**src/rtl/alu_op_sequencer.sv**
```systemverilog
// -----------------------------------------------------------------------------
// alu_op_sequencer
//
// Command-side master for an external combinational ALU. One command is taken
// over a valid/ready handshake and the ALU is then driven one pass per clock
// through registered alu_sel/alu_a/alu_b. The ALU result is captured at the end
// of each pass, and the final pass is returned as a held response.
//
// The ALU has no multi-bit shift and no subtract, so these are built from
// several passes:
//   SHL/SHR by N : N iterated 1-bit shifts, each pass feeding y back into a.
//                  A count of 0 becomes a single OR pass with b=0, giving a.
//   SUB a-b      : ~b (NOT pass), a + ~b (ADD pass), then +1 (ADD pass).
//
// Ports
//   clk, rst             clock (rising edge); asynchronous active-high reset
//   cmd_valid/cmd_ready  command handshake; cmd_ready = idle and not in reset
//   cmd_op/a/b/cnt       opcode, operands, shift count (SHL/SHR only)
//   alu_sel/a/b          registered drive to the ALU
//   alu_y/alu_zero       combinational ALU result for the current pass
//   rsp_valid/rsp_ready  response handshake; rsp_* hold until consumed
//   rsp_data/rsp_zero    result and zero flag of the final ALU pass
//   rsp_carry            only with ALU_SEQ_CARRY_EN: carry-out (ADD) or last
//                        bit shifted out (SHL/SHR), 0 for every other op
//
// Configuration macro: ALU_SEQ_CARRY_EN (adds rsp_carry and its logic).
// -----------------------------------------------------------------------------
module alu_op_sequencer #(
  parameter int WIDTH = 32,
  parameter int CNT_W = 5
) (
  input  logic             clk,
  input  logic             rst,
  input  logic             cmd_valid,
  output logic             cmd_ready,
  input  logic [2:0]       cmd_op,
  input  logic [WIDTH-1:0] cmd_a,
  input  logic [WIDTH-1:0] cmd_b,
  input  logic [CNT_W-1:0] cmd_cnt,
  output logic [2:0]       alu_sel,
  output logic [WIDTH-1:0] alu_a,
  output logic [WIDTH-1:0] alu_b,
  input  logic [WIDTH-1:0] alu_y,
  input  logic             alu_zero,
  output logic             rsp_valid,
  input  logic             rsp_ready,
  output logic [WIDTH-1:0] rsp_data,
  output logic             rsp_zero
`ifdef ALU_SEQ_CARRY_EN
  ,
  output logic             rsp_carry
`endif
);

  // Command opcodes. OR..SHR share their encoding with the ALU select field,
  // so single-pass ops and shift passes drive the opcode straight through.
  localparam logic [2:0] OP_OR  = 3'b000;
  localparam logic [2:0] OP_AND = 3'b001;
  localparam logic [2:0] OP_ADD = 3'b010;
  localparam logic [2:0] OP_XOR = 3'b011;
  localparam logic [2:0] OP_NOT = 3'b100;
  localparam logic [2:0] OP_SHL = 3'b101;
  localparam logic [2:0] OP_SHR = 3'b110;
  localparam logic [2:0] OP_SUB = 3'b111;

  typedef enum logic [2:0] {
    S_IDLE,
    S_PASS,
    S_SUB_NOT,
    S_SUB_ADD,
    S_SUB_INC,
    S_DONE
  } state_t;

  state_t           state_reg;
  logic [2:0]       op_reg;   // accepted opcode
  logic [WIDTH-1:0] a_reg;    // accepted a; needed again in the SUB ADD pass
  logic [CNT_W-1:0] cnt_reg;  // remaining shift passes, including the current one

  logic is_shift;
  logic shift_more;
  logic capture;

  // Accept only while idle; forced low during reset so nothing can be taken
  // on the edge that releases it.
  assign cmd_ready = (state_reg == S_IDLE) & ~rst;

  assign is_shift = (op_reg == OP_SHL) || (op_reg == OP_SHR);

  // Another shift pass is needed when more than the current pass remains.
  // A zero count runs as an OR pass and never loops, since cnt_reg is 0.
  assign shift_more = (state_reg == S_PASS) && is_shift && (cnt_reg > CNT_W'(1));

  // The current pass is the last one of the op: its y/zero become the response.
  assign capture = ((state_reg == S_PASS) && !shift_more) || (state_reg == S_SUB_INC);

  always_ff @(posedge clk or posedge rst) begin
    if (rst) begin
      state_reg <= S_IDLE;
      op_reg    <= '0;
      a_reg     <= '0;
      cnt_reg   <= '0;
      alu_sel   <= '0;
      alu_a     <= '0;
      alu_b     <= '0;
      rsp_valid <= 1'b0;
      rsp_data  <= '0;
      rsp_zero  <= 1'b0;
    end else begin
      case (state_reg)
        S_IDLE: begin
          if (cmd_valid) begin
            op_reg  <= cmd_op;
            a_reg   <= cmd_a;
            cnt_reg <= cmd_cnt;
            case (cmd_op)
              OP_SHL, OP_SHR: begin
                // A zero-count shift still makes one pass, returning a unchanged.
                alu_sel   <= (cmd_cnt != '0) ? cmd_op : OP_OR;
                alu_a     <= cmd_a;
                alu_b     <= '0;
                state_reg <= S_PASS;
              end
              OP_SUB: begin
                // First SUB pass inverts b, so b rides on the ALU a input.
                alu_sel   <= OP_NOT;
                alu_a     <= cmd_b;
                alu_b     <= '0;
                state_reg <= S_SUB_NOT;
              end
              default: begin
                alu_sel   <= cmd_op;
                alu_a     <= cmd_a;
                alu_b     <= cmd_b;
                state_reg <= S_PASS;
              end
            endcase
          end
        end

        S_PASS: begin
          if (shift_more) begin
            // Feed the 1-bit shifted value back for the next pass.
            alu_a   <= alu_y;
            cnt_reg <= cnt_reg - CNT_W'(1);
          end else begin
            state_reg <= S_DONE;
          end
        end

        S_SUB_NOT: begin
          // a + ~b
          alu_sel   <= OP_ADD;
          alu_a     <= a_reg;
          alu_b     <= alu_y;
          state_reg <= S_SUB_ADD;
        end

        S_SUB_ADD: begin
          // (a + ~b) + 1 completes the two's-complement subtract.
          alu_sel   <= OP_ADD;
          alu_a     <= alu_y;
          alu_b     <= WIDTH'(1);
          state_reg <= S_SUB_INC;
        end

        S_SUB_INC: begin
          state_reg <= S_DONE;
        end

        S_DONE: begin
          if (rsp_ready) begin
            rsp_valid <= 1'b0;
            state_reg <= S_IDLE;
          end
        end

        default: begin
          state_reg <= S_IDLE;
        end
      endcase

      // Response registers load only at the end of the final pass and then
      // hold through DONE until the consumer takes them.
      if (capture) begin
        rsp_valid <= 1'b1;
        rsp_data  <= alu_y;
        rsp_zero  <= alu_zero;
      end
    end
  end

`ifdef ALU_SEQ_CARRY_EN
  logic carry_next;

  // Carry of the final pass. Only single-pass ADD and shift passes produce
  // one; SUB finishes in SUB_INC and so always reports 0.
  always_comb begin
    carry_next = 1'b0;
    if (state_reg == S_PASS) begin
      case (op_reg)
        OP_ADD: carry_next = (alu_a[WIDTH-1] & alu_b[WIDTH-1]) |
                             ((alu_a[WIDTH-1] | alu_b[WIDTH-1]) & ~alu_y[WIDTH-1]);
        // The bit leaving the word on this 1-bit pass; none for a zero count.
        OP_SHL: carry_next = (cnt_reg != '0) & alu_a[WIDTH-1];
        OP_SHR: carry_next = (cnt_reg != '0) & alu_a[0];
        default: carry_next = 1'b0;
      endcase
    end
  end

  always_ff @(posedge clk or posedge rst) begin
    if (rst) begin
      rsp_carry <= 1'b0;
    end else if (capture) begin
      rsp_carry <= carry_next;
    end
  end
`endif

endmodule

```
**config.mk**
```make
export PLATFORM = asap7
export DESIGN_NAME = alu_op_sequencer
export DESIGN_NICKNAME = d
export VERILOG_FILES = /design/src/rtl/alu_op_sequencer.sv
export SDC_FILE = /design/constraint.sdc
export NUM_CORES = 1
export LEC_CHECK = 0
export ABC_AREA = 0
export BUFFER_PORTS_ARGS = -buffer_cell BUFx2_ASAP7_75t_R
export CAP_MARGIN = 25
export CORE_ASPECT_RATIO = 1.1
export CORE_MARGIN = 1
export CORE_UTILIZATION = 45
export CORNER = TC
export CTS_CLUSTER_SIZE = 40
export DETAILED_ROUTE_END_ITERATION = 16
export PLACE_DENSITY = 0.7
export SYNTH_ARGS = -nofsm -noshare
export SYNTH_HDL_FRONTEND = slang
export SYNTH_SLANG_ARGS = --single-unit
```
**constraint.sdc**
```tcl
# times in ps, capacitances in fF
create_clock -name clk -period 1820 [get_ports clk]
set_clock_uncertainty 15 [all_clocks]
set_input_delay 273 -clock clk [delete_from_list [all_inputs] [get_ports clk]]
set_output_delay 273 -clock clk [all_outputs]
set_load 5 [all_outputs]
```
==> reports/results.ini, run 1 <==
[status]
status = finished, final reports clean

[die]
row_count = 59
die_w_um = 16.79
die_height_um = 18.27
start_util_pct = 46.14
ios = 211
core_um2 = 234.8
dieArea_um2 = 306.9

[routing]
drc_errors = 0
ant_nets = 0
post_drt_wl_per_cell_um = 2.273
route.vias.total = 8567
drt-initial-drc-count = 315
firstDrtPassIters = 6
routed_wl_mm = 2.725
via_per_inst = 7.145

[pwr]
pwr_density_cell_mw_per_mm2 = 4502
total_power_mw = 0.6044
irDropWorstVdd_mv = 1.411
pwr-share-comb_pct = 53.8
internal_power_mw = 0.3537
p_sw_mw = 0.2506
pwr-share-clk_pct = 13.7
p_leak_nw = 88.31
switching_share_pct = 41.47
pwr-share-seq_pct = 32.5

[logic_synthesis]
syn_inst = 744
synth_largest_area_cell = DFFASRHQNx1
synth_top_area_share_pct = 50.38
netlist_area_um2 = 108.3
ys_top_cells_by_area = DFFASRHQNx1, OA21x2, AO221x1
synth_cell_types = 34
ys_warn_count = 1
syn_area_per_cell_um2 = 0.1456
ys_ff_latch = 144
yosysSeqAreaShare_pct = 50.38

[critical_path]
critPathSlowestCell = AND2x2
cp_common_cell = BUFx2
cp.required_ps = 1532
worst-path-max-fanout = 72
critPathCaptureType = primary output
start_kind = input port
critPathMaxStageDelay_ps = 56
critical_path.cell_chain = BUFx2, INVx4, AND2x2, BUFx2
critPathKind = input port to primary output
arrival_ps = 447

[global_route]
grt-ovfl-total = 0
grt_use_total_pct = 10.59
grt_max_degree = 75
grt_pass1_vias = 7764
grt_pass1_wl_mm = 4.151

[timing]
period_minus_slack_ps = 734.9
finalHoldViolCount = 0
post-route-period-util_pct = 40.38
worst_slew_pin_slew_ps = 276.9
setup_violations = 0
fin_setup_tns_ps = 0
slew_violations = 0
rsz0062_at_grt = no
timing.fmax_mhz = 1361
max_slew_margin_pct = 13.48

[clocking]
clk_pin_slew_worst_paths_ps = 16
clock-sinks = 144
numCtsBuffers = 17
cts_tree = done
ctsResizeCount = 0
cts_hold_buf = 0
post-cts-setup-buffer-count = 0
clockBufferDepth = 2
clockRootBuffer = BUFx4
htree_num_levels = 4
insertion_delay_ps = 87

[final_layout]
area_delta_synth_final_pct = 23.91
stdcell_count = 1199
drive_above_1_share_pct = 40.43
n_antenna_cell = 0
design_area_um2 = 134.3
fill_cells = 1306
fin_nets = 1177

[place]
place_hpwl_mm = 1.758
dp_cells = 1167
port_buffers = 210
dpl_cell_area_um2 = 129.6
gp_congestion = 0.5513

[flow_run]
max-cap-violations = 0

[min_path]
hp-class = flip-flop to flip-flop

## synthesized netlist by cell type, drive strengths merged
cell type  number
DFFASRHQN     144
INV           144
OA21          135
NAND2          78
AO221          63
BUF            55
AO32           38
OR2            32
AO21           10
AND2            7
AND3            7
AND4            5
OAI21           5
OR4             5
AOI21           3
OR3             2
XNOR2           2
AO22            1
AOI22           1
MAJ             1
NAND3           1
NOR2            1
NOR3            1
OA211           1
TIEHI           1
XOR2            1
## stage by stage
| stage | setup WS (ps) | hold WS (ps) | utilization [%] |
|---|---|---|---|
| floorplan | 740.9 | 39.97 | - |
| global placement | 1093 | 44.97 | 55.10 |
| detailed placement | 1096 | 44.22 | 55.19 |
| CTS | 1096 | 43.90 | 57.17 |
| global route | 1073 | 45.95 | 57.17 |
| finish | 1085 | 45.21 | 57.17 |
## critical path: cells and delay by family
family | cells | cell delay, ps
buffers and inverters | 3 | 79
AND/OR/NAND/NOR | 1 | 56
## power groups by stage
stage / Clock, mW / Combinational (mW) / Sequential (mW)
global placement: 0 / 0.322 / 0.199
CTS: 0.0834 / 0.326 / 0.197
global route: 0.0864 / 0.339 / 0.199
detailed placement: 0 / 0.324 / 0.199
floorplan: 0 / 0.272 / 0.195
finish: 0.0830 / 0.325 / 0.196
## per-layer routing
metal	track usage (%)	routed length, um	up-vias
M1	-	-	3040
M2	24.63	974	4632
M3	20.30	1263	732
M4	3.093	330	163
M5	4.317	157	0
M6	0	0	0
M7	0	0	-
## path summary, 6_finish.rpt
check | from | end | slack [ps] | cells past startpoint
worst min register to register | rsp_valid$_DFFE_PP0P_ | rsp_valid$_DFFE_PP0P_ | 45 | 1
worst max register to register | state_reg[2]$_DFFE_PP0P_ | rsp_data[31]$_DFFE_PP0P_ | 1380 | 7
worst min-delay path | rsp_valid$_DFFE_PP0P_ | rsp_valid$_DFFE_PP0P_ | 45 | 1
worst max-delay path | rst | cmd_ready | 1085 | 4
max in group asynchronous | rst | alu_a[18]$_DFFE_PP0P_ | 1419 | 3
min in group asynchronous | rst | rsp_data[4]$_DFFE_PP0P_ | 191 | 2
## area by class of cell
class	instances	area, um^2	area share (%)
clock buffer	20	3.587	2.672
clock inverter	12	1.064	0.7928
inverter	144	6.401	4.768
multi-input combinational	400	42.78	31.86
sequential	144	54.59	40.66
tap	118	3.441	2.563
tie	144	6.299	4.692
timing repair buffer	217	16.10	11.99
## kinds of logic (layout without fill, tap and decap cells)
family,count (synthesis),count (layout),share of synthesized area [%]
compound gates,257,257,27.36
xor+xnor,3,3,0.4575
fa+ha+maj,1,1,0.1211
buf+inv,199,393,10.12
flops,144,144,50.38
other cells,1,144,0.04037
simple gates,139,139,11.52
## cell usage in the layout, fill, tap and decap left out, drive strengths merged, types with 2 or more instances in the layout
cell type,instances
AND2,7
AND3,7
AND4,5
AO21,10
AO221,63
AO32,38
AOI21,3
BUF,237
DFFASRHQN,144
INV,156
NAND2,78
OA21,135
OAI21,5
OR2,32
OR3,2
OR4,5
TIEHI,144
XNOR2,2
Note: power is estimated with default switching activity, not from simulation.
==> run 2, diff against run 1 <==
==> constraint.sdc (replaced) <==
# times in ps, capacitances in fF
create_clock -name clk -period 702 [get_ports clk]
set_clock_uncertainty 15 [all_clocks]
set_input_delay 105.3 -clock clk [delete_from_list [all_inputs] [get_ports clk]]
set_output_delay 105.3 -clock clk [all_outputs]
set_load 5 [all_outputs]
==> reports/results.ini, run 2 (synthesis gave the netlist of run 1 again) <==
[status]
status = finished, final reports clean

[global_route]
grt_max_degree = 64  ; -15%
grt_pass1_wl_mm = 4.124  ; -0.65%
grt_pass1_vias = 7803  ; +0.50%
grt-ovfl-total = 0  ; unchanged
grt_use_total_pct = 10.48  ; -0.10 points

[critical_path]
critPathCaptureType = primary output
critical_path.cell_chain = BUFx3, AND3x1, AND2x2, BUFx2
critPathKind = flip-flop to primary output
critPathMaxStageDelay_ps = 65  ; +9 ps
start_kind = flip-flop
r2r_start = state_reg[2]$_DFFE_PP0P_
arrival_ps = 320  ; -127 ps
timing.rr.end = alu_a[26]$_DFFE_PP0P_
r2r_slack_ps = 275  ; -1105 ps
setup.worst_path.start = state_reg[2]$_DFFE_PP0P_
cp.required_ps = 582  ; -950 ps
worst-path-max-fanout = 45  ; -38%
critPathSlowestCell = BUFx3
critPathCapture = cmd_ready
reg2reg_depth = 5  ; -2

[routing]
drt-initial-drc-count = 280  ; -11%
post_drt_wl_per_cell_um = 2.260  ; -0.55%
ant_nets = 0  ; unchanged
route.vias.total = 8529  ; -0.44%
firstDrtPassIters = 4  ; -2
drc_errors = 0  ; unchanged
via_per_inst = 7.113  ; -0.44%
routed_wl_mm = 2.710  ; -0.55%

[clocking]
clk_pin_slew_worst_paths_ps = 15  ; about the same
clockRootBuffer = BUFx4
htree_num_levels = 4  ; unchanged
cts_tree = done
clockBufferDepth = 2  ; unchanged
ctsResizeCount = 0  ; unchanged
post-cts-setup-buffer-count = 0  ; unchanged
numCtsBuffers = 17  ; unchanged
cts_hold_buf = 0  ; unchanged
clock-sinks = 144  ; unchanged
insertion_delay_ps = 84  ; -3 ps

[place]
port_buffers = 210  ; unchanged
place_hpwl_mm = 1.843  ; +4.9%
pre_cts_ws_ps = 292.8  ; -803.6 ps
gp_congestion = 0.5472  ; -0.74%
dpl_cell_area_um2 = 129.6  ; about the same

[final_layout]
n_antenna_cell = 0  ; unchanged
layout_common_cells = BUFx2, DFFASRHQNx1, TIEHIx1, INVx1, OA21x2
area_delta_synth_final_pct = 24.53
regArea_um2 = 54.59  ; unchanged
fin_nets = 1178  ; +0.085%
multi_input_area_um2 = 42.78  ; unchanged
design_area_um2 = 134.9  ; +0.50%
fill_cells = 1335  ; +2.2%
final_common_cell = BUFx2
drive_above_1_share_pct = 40.43  ; unchanged
final_util_pct = 57.45  ; +0.29 points

[die]
ios = 211  ; unchanged
core_um2 = 234.8  ; unchanged
start_util_pct = 46.14  ; unchanged
row_count = 59  ; unchanged
die_w_um = 16.79  ; unchanged
dieArea_um2 = 306.9  ; unchanged
die_height_um = 18.27  ; unchanged

[timing]
period_minus_slack_ps = 439.9
rsz0062_at_grt = no
slew_violations = 0  ; unchanged
finalHoldViolCount = 0  ; unchanged
fin_setup_tns_ps = 0  ; unchanged
max_slew_margin_pct = 15.17  ; +1.7 points
worst_slack_ps = 262.1  ; -822.9 ps
post-route-period-util_pct = 62.66
worst_slew_pin_slew_ps = 271.5  ; -5.396 ps
timing.fmax_mhz = 2273
finalHoldWorstSlack_ps = 23.43  ; -21.78 ps
setup_violations = 0  ; unchanged

[pwr]
irDropWorstVdd_mv = 3.833  ; +170%
p_leak_nw = 89.45  ; +1.3%
pwr_density_cell_mw_per_mm2 = 11770  ; +160%

[flow_run]
max-cap-violations = 0  ; unchanged

[min_path]
hp-class = input port to async pin

==> run 2: changes by cell type in the layout (fill, tap and decap cells not counted) <==
cell	delta
BUFx10	+4
INVx3	-3
INVx4	+1
BUFx2	-2
BUFx3	+2
BUFx8	+3
INVx6	-1
INVx5	-3
BUFx6f	-1
==> run 2: final cells by class <==
class	instances	area share (%)
Sequential cell	144	40.46
Multi-Input combinational cell	400	31.71
Timing Repair Buffer	218	11.95
Inverter	144	4.744
Tie cell	144	4.668
Clock buffer	25	3.544
Tap cell	118	2.550
Clock inverter	6	0.3782
==> run 2: routing by layer <==
| layer | vias up | GRT usage (%) | routed length, um |
|---|---|---|---|
| M7 | - | 0 | 0 |
| M6 | 0 | 0 | 0 |
| M5 | 0 | 4.109 | 156 |
| M4 | 153 | 3.042 | 314 |
| M3 | 729 | 20.93 | 1297 |
| M2 | 4607 | 23.49 | 941 |
| M1 | 3040 | - | - |
==> run 2: worst min path at each step <==
stage	slack [ps]	depth (start not counted)	endpoint
6_report	23	2	alu_b[10]$_DFFE_PP0P_
5_1_grt	21	2	alu_b[10]$_DFFE_PP0P_
4_1_cts	27	2	rsp_zero$_DFFE_PP0P_
3_5_place_dp	44	1	rsp_valid$_DFFE_PP0P_
3_3_place_gp	44	1	rsp_valid$_DFFE_PP0P_
2_1_floorplan	40	1	rsp_valid$_DFFE_PP0P_
==> run 2: power by group <==
group | switching, mW | internal (mW) | leakage (nW) | total (mW)
clock | 0.0965 | 0.143 | 7.63 | 0.239
sequential | 0.0691 | 0.441 | 26.7 | 0.510
combinational | 0.473 | 0.365 | 55.1 | 0.838
==> run 2: through the flow <==
stage                     instances  power, mW
after floorplan                 887      1.209
after global placement         1167      1.344
after detailed placement       1168      1.353
after CTS                      1199      1.592
after global routing           1199      1.639
final                          1199      1.588
==> run 2: worst max-delay path, delay by kind of cell (launching register included) <==
kind | cells | cell delay, ps
DFF | 1 | 60
buffers and inverters | 2 | 93
and+or+nand+nor | 2 | 79
==> run 3, diff against run 2 <==
--- a/config.mk
+++ b/config.mk
@@ -5,7 +5,7 @@
 export SDC_FILE = /design/constraint.sdc
 export NUM_CORES = 1
 export LEC_CHECK = 0
-export ABC_AREA = 0
+export ABC_AREA = 1
 export BUFFER_PORTS_ARGS = -buffer_cell BUFx2_ASAP7_75t_R
 export CAP_MARGIN = 25
 export CORE_ASPECT_RATIO = 1.1
@@ -14,7 +14,7 @@
 export CORNER = TC
 export CTS_CLUSTER_SIZE = 40
 export DETAILED_ROUTE_END_ITERATION = 16
-export PLACE_DENSITY = 0.7
+export PLACE_DENSITY = 0.72
 export SYNTH_ARGS = -nofsm -noshare
 export SYNTH_HDL_FRONTEND = slang
 export SYNTH_SLANG_ARGS = --single-unit
==> constraint.sdc (replaced) <==
# times in ps, capacitances in fF
create_clock -name clk -period 380 [get_ports clk]
set_clock_uncertainty 15 [all_clocks]
set_input_delay 57 -clock clk [delete_from_list [all_inputs] [get_ports clk]]
set_output_delay 57 -clock clk [all_outputs]
set_load 5 [all_outputs]
==> reports/results.ini, run 3 <==
[logic_synthesis]
synth_top_area_share_pct = 44.09  ; -6.3 points
yosysSeqAreaShare_pct = 44.09  ; -6.3 points
synth_common_cells = DFFASRHQNx1, NAND2x1, INVx1
synth_comb_area_leader = compound AO/OA/AOI/OAI gates
ys_warn_count = 1  ; unchanged
syn_inst = 901  ; +21%
synth_ff_type = DFFASRHQNx1
synth_compound_area_share_pct = 27.35  ; about the same
synth_cell_types = 28  ; -18%
synthArstFlopShare_pct = 100.0  ; unchanged
synthAdderAreaFrac_pct = 0  ; -0.12 points
synth_largest_area_cell = DFFASRHQNx1
yosys.area_share.simple_pct = 19.24  ; +7.7 points
ys_ff_latch = 144  ; unchanged
synth.most_common_cell = DFFASRHQNx1
ys_top_cells_by_area = DFFASRHQNx1, OAI21x1, NAND2x1
syn_area_per_cell_um2 = 0.1374  ; -5.6%
synth_xor_area_share_pct = 0.3886  ; -0.069 points
netlist_area_um2 = 123.8  ; +14%

[final_layout]
n_antenna_cell = 0  ; unchanged
fin_nets = 1529  ; +30%
final_common_cell = BUFx2
area_delta_synth_final_pct = 34.05
design_area_um2 = 166.0  ; +23%
fill_cells = 1474  ; +10%
drive_above_1_share_pct = 37.19  ; -3.2 points
layout_common_cells = BUFx2, DFFASRHQNx1, TIEHIx1, NAND2x1, INVx1

[critical_path]
cp.required_ps = 308  ; -274 ps
worst-path-max-fanout = 7  ; -84%
start_kind = flip-flop
critPathKind = flip-flop to primary output
critPathMaxStageDelay_ps = 77  ; +12 ps
critPathCaptureType = primary output
critPathSlowestCell = DFFASRHQNx1
reg2reg_depth = 8  ; +3
setup.worst_path.start = state_reg[0]$_DFFE_PP0P_
r2r_start = state_reg[1]$_DFFE_PP0P_
critical_path.cell_chain = NAND2x2, NOR2x1, AND2x2, BUFx2
arrival_ps = 294  ; -26 ps

[timing]
setup_violations = 0  ; unchanged
timing.fmax_mhz = 2735
slew_violations = 0  ; unchanged
max_slew_margin_pct = 30.87  ; +16 points
worst_slew_pin_slew_ps = 221.2  ; -50.26 ps
finalHoldViolCount = 0  ; unchanged
period_minus_slack_ps = 365.6
post-route-period-util_pct = 96.22
fin_setup_tns_ps = 0  ; unchanged
rsz0062_at_grt = no

[place]
place_hpwl_mm = 2.167  ; +18%
gp_congestion = 0.5514  ; +0.77%
port_buffers = 210  ; unchanged
dpl_cell_area_um2 = 146.5  ; +13%

[pwr]
internal_power_mw = 1.649  ; +74%
pwr_density_cell_mw_per_mm2 = 18840  ; +60%
pwr-share-seq_pct = 29.2  ; -2.9 points
p_sw_mw = 1.478  ; +130%
pwr-share-clk_pct = 14.1  ; -1.0 points
irDropWorstVdd_mv = 9.309  ; +140%
p_leak_nw = 113.5  ; +27%
pwr-share-comb_pct = 56.7  ; +3.9 points
switching_share_pct = 47.26  ; +7.0 points

[global_route]
grt_pass1_vias = 9726  ; +25%
grt.m3_usage_pct = 23.31  ; +2.4 points
grt_use_total_pct = 11.32  ; +0.84 points
grt_util_m2_pct = 25.19  ; +1.7 points
use_m4_pct = 3.295  ; +0.25 points
grt_pass1_wl_mm = 5.034  ; +22%
grt_max_degree = 63  ; -1.6%
grt-ovfl-total = 0  ; unchanged
gr-max-usage-layer = M2

[die]
start_util_pct = 45.44  ; -0.70 points
die_w_um = 17.81  ; +6.1%
dieArea_um2 = 345.5  ; +13%
core_um2 = 272.5  ; +16%
die_height_um = 19.40  ; +6.1%
row_count = 64  ; +8.5%
ios = 211  ; unchanged

[clocking]
clockRootBuffer = BUFx4
clock-sinks = 144  ; unchanged
insertion_delay_ps = 85  ; about the same
clk_pin_slew_worst_paths_ps = 18  ; +2 ps
htree_num_levels = 4  ; unchanged
cts_tree = done
clockBufferDepth = 2  ; unchanged
ctsResizeCount = 0  ; unchanged
numCtsBuffers = 17  ; unchanged

[routing]
drc_errors = 0  ; unchanged
ant_nets = 0  ; unchanged
post_drt_wl_per_cell_um = 2.053  ; -9.2%
routed_wl_mm = 3.205  ; +18%
firstDrtPassIters = 4  ; unchanged
route.vias.total = 10310  ; +21%
drt-initial-drc-count = 152  ; -46%
via_per_inst = 6.604  ; -7.2%

[status]
status = finished, final reports clean

[flow_run]
max-cap-violations = 0  ; unchanged

[min_path]
hp-class = input port to async pin

[run 3: cell types whose count changed after synthesis, sizes merged, moves of 18 or more]
cell   before  now
AND3        7   35
AO221      63    0
AO32       38    0
AOI21       3   98
INV       144  126
NAND2      78  143
NOR2        1   45
OA21      135   67
OAI21       5  118
OR2        32    1
OR4         5   33
[run 3: what timing repair did]
action                                 in CTS  in global routing
setup buffers                               2                  3
pin swaps                                   0                  0
setup endpoints to repair                   1                  1
gates cloned                                0                  0
hold buffers                              173                  4
endpoints found under the hold margin     145                  4
[run 3: routing by layer]
metal	vias up	wire, um
M3	739	1615
M2	5604	1092
M6	0	0
M7	-	0
M5	0	131
M1	3827	-
M4	139	365
[run 3: critical path: cells and delay by family (launching register included)]
family        cells  cell delay [ps]
flops             1               77
simple gates      3              102
buf+inv           1               27
[run 3: path summary, 6_finish.rpt]
path	end	slack, ps
max	cmd_ready	14
min reg2reg	rsp_data[25]$_DFFE_PP0P_	40
max reg2reg	alu_b[11]$_DFFE_PP0P_	38
min in group clk	rsp_data[29]$_DFFE_PP0P_	4
min	rsp_data[28]$_DFFE_PP0P_	3
max in group asynchronous	a_reg[5]$_DFFE_PP0P_	202
[run 3: logic make-up after synthesis]
kind of cell           Yosys count
other                            1
XOR/XNOR                         3
flip-flops                     144
AO/OA/AOI/OAI                  301
buffers and inverters          188
AND/OR/NAND/NOR                264
[run 3: through the flow]
| step | power, mW | utilization, % | cells | hold slack [ps] | worst slack, ps |
|---|---|---|---|---|---|
| floorplan | 2.344 | - | 1044 | 39.85 | 49.75 |
| global placement | 2.633 | 53.78 | 1347 | 41.24 | 47.21 |
| detailed placement | 2.649 | 53.78 | 1347 | 41.77 | 40.47 |
| CTS | 3.128 | 60.70 | 1554 | 0.07369 | 3.158 |
| global route | 3.238 | 60.91 | 1561 | 0.1355 | 1.511 |
| finish | 3.127 | 60.91 | 1561 | 3.134 | 14.37 |
[run 3: power groups by stage]
| stage | logic (mW) | registers, mW | clock network, mW |
|---|---|---|---|
| after floorplan | 1.44 | 0.908 | 0 |
| after global placement | 1.71 | 0.926 | 0 |
| after detailed placement | 1.72 | 0.928 | 0 |
| after CTS | 1.77 | 0.913 | 0.446 |
| after global routing | 1.86 | 0.923 | 0.458 |
| final | 1.77 | 0.912 | 0.442 |
[run 3: layout make-up]
type / count / area [um^2] / share of cell area (%)
Multi-Input combinational cell: 568 / 58.16 / 35.05
Clock buffer: 19 / 3.776 / 2.276
Sequential cell: 144 / 54.59 / 32.89
Inverter: 126 / 5.628 / 3.391
Tie cell: 144 / 6.299 / 3.795
Clock inverter: 13 / 2.289 / 1.379
Tap cell: 128 / 3.732 / 2.249
Timing Repair Buffer: 419 / 31.48 / 18.97
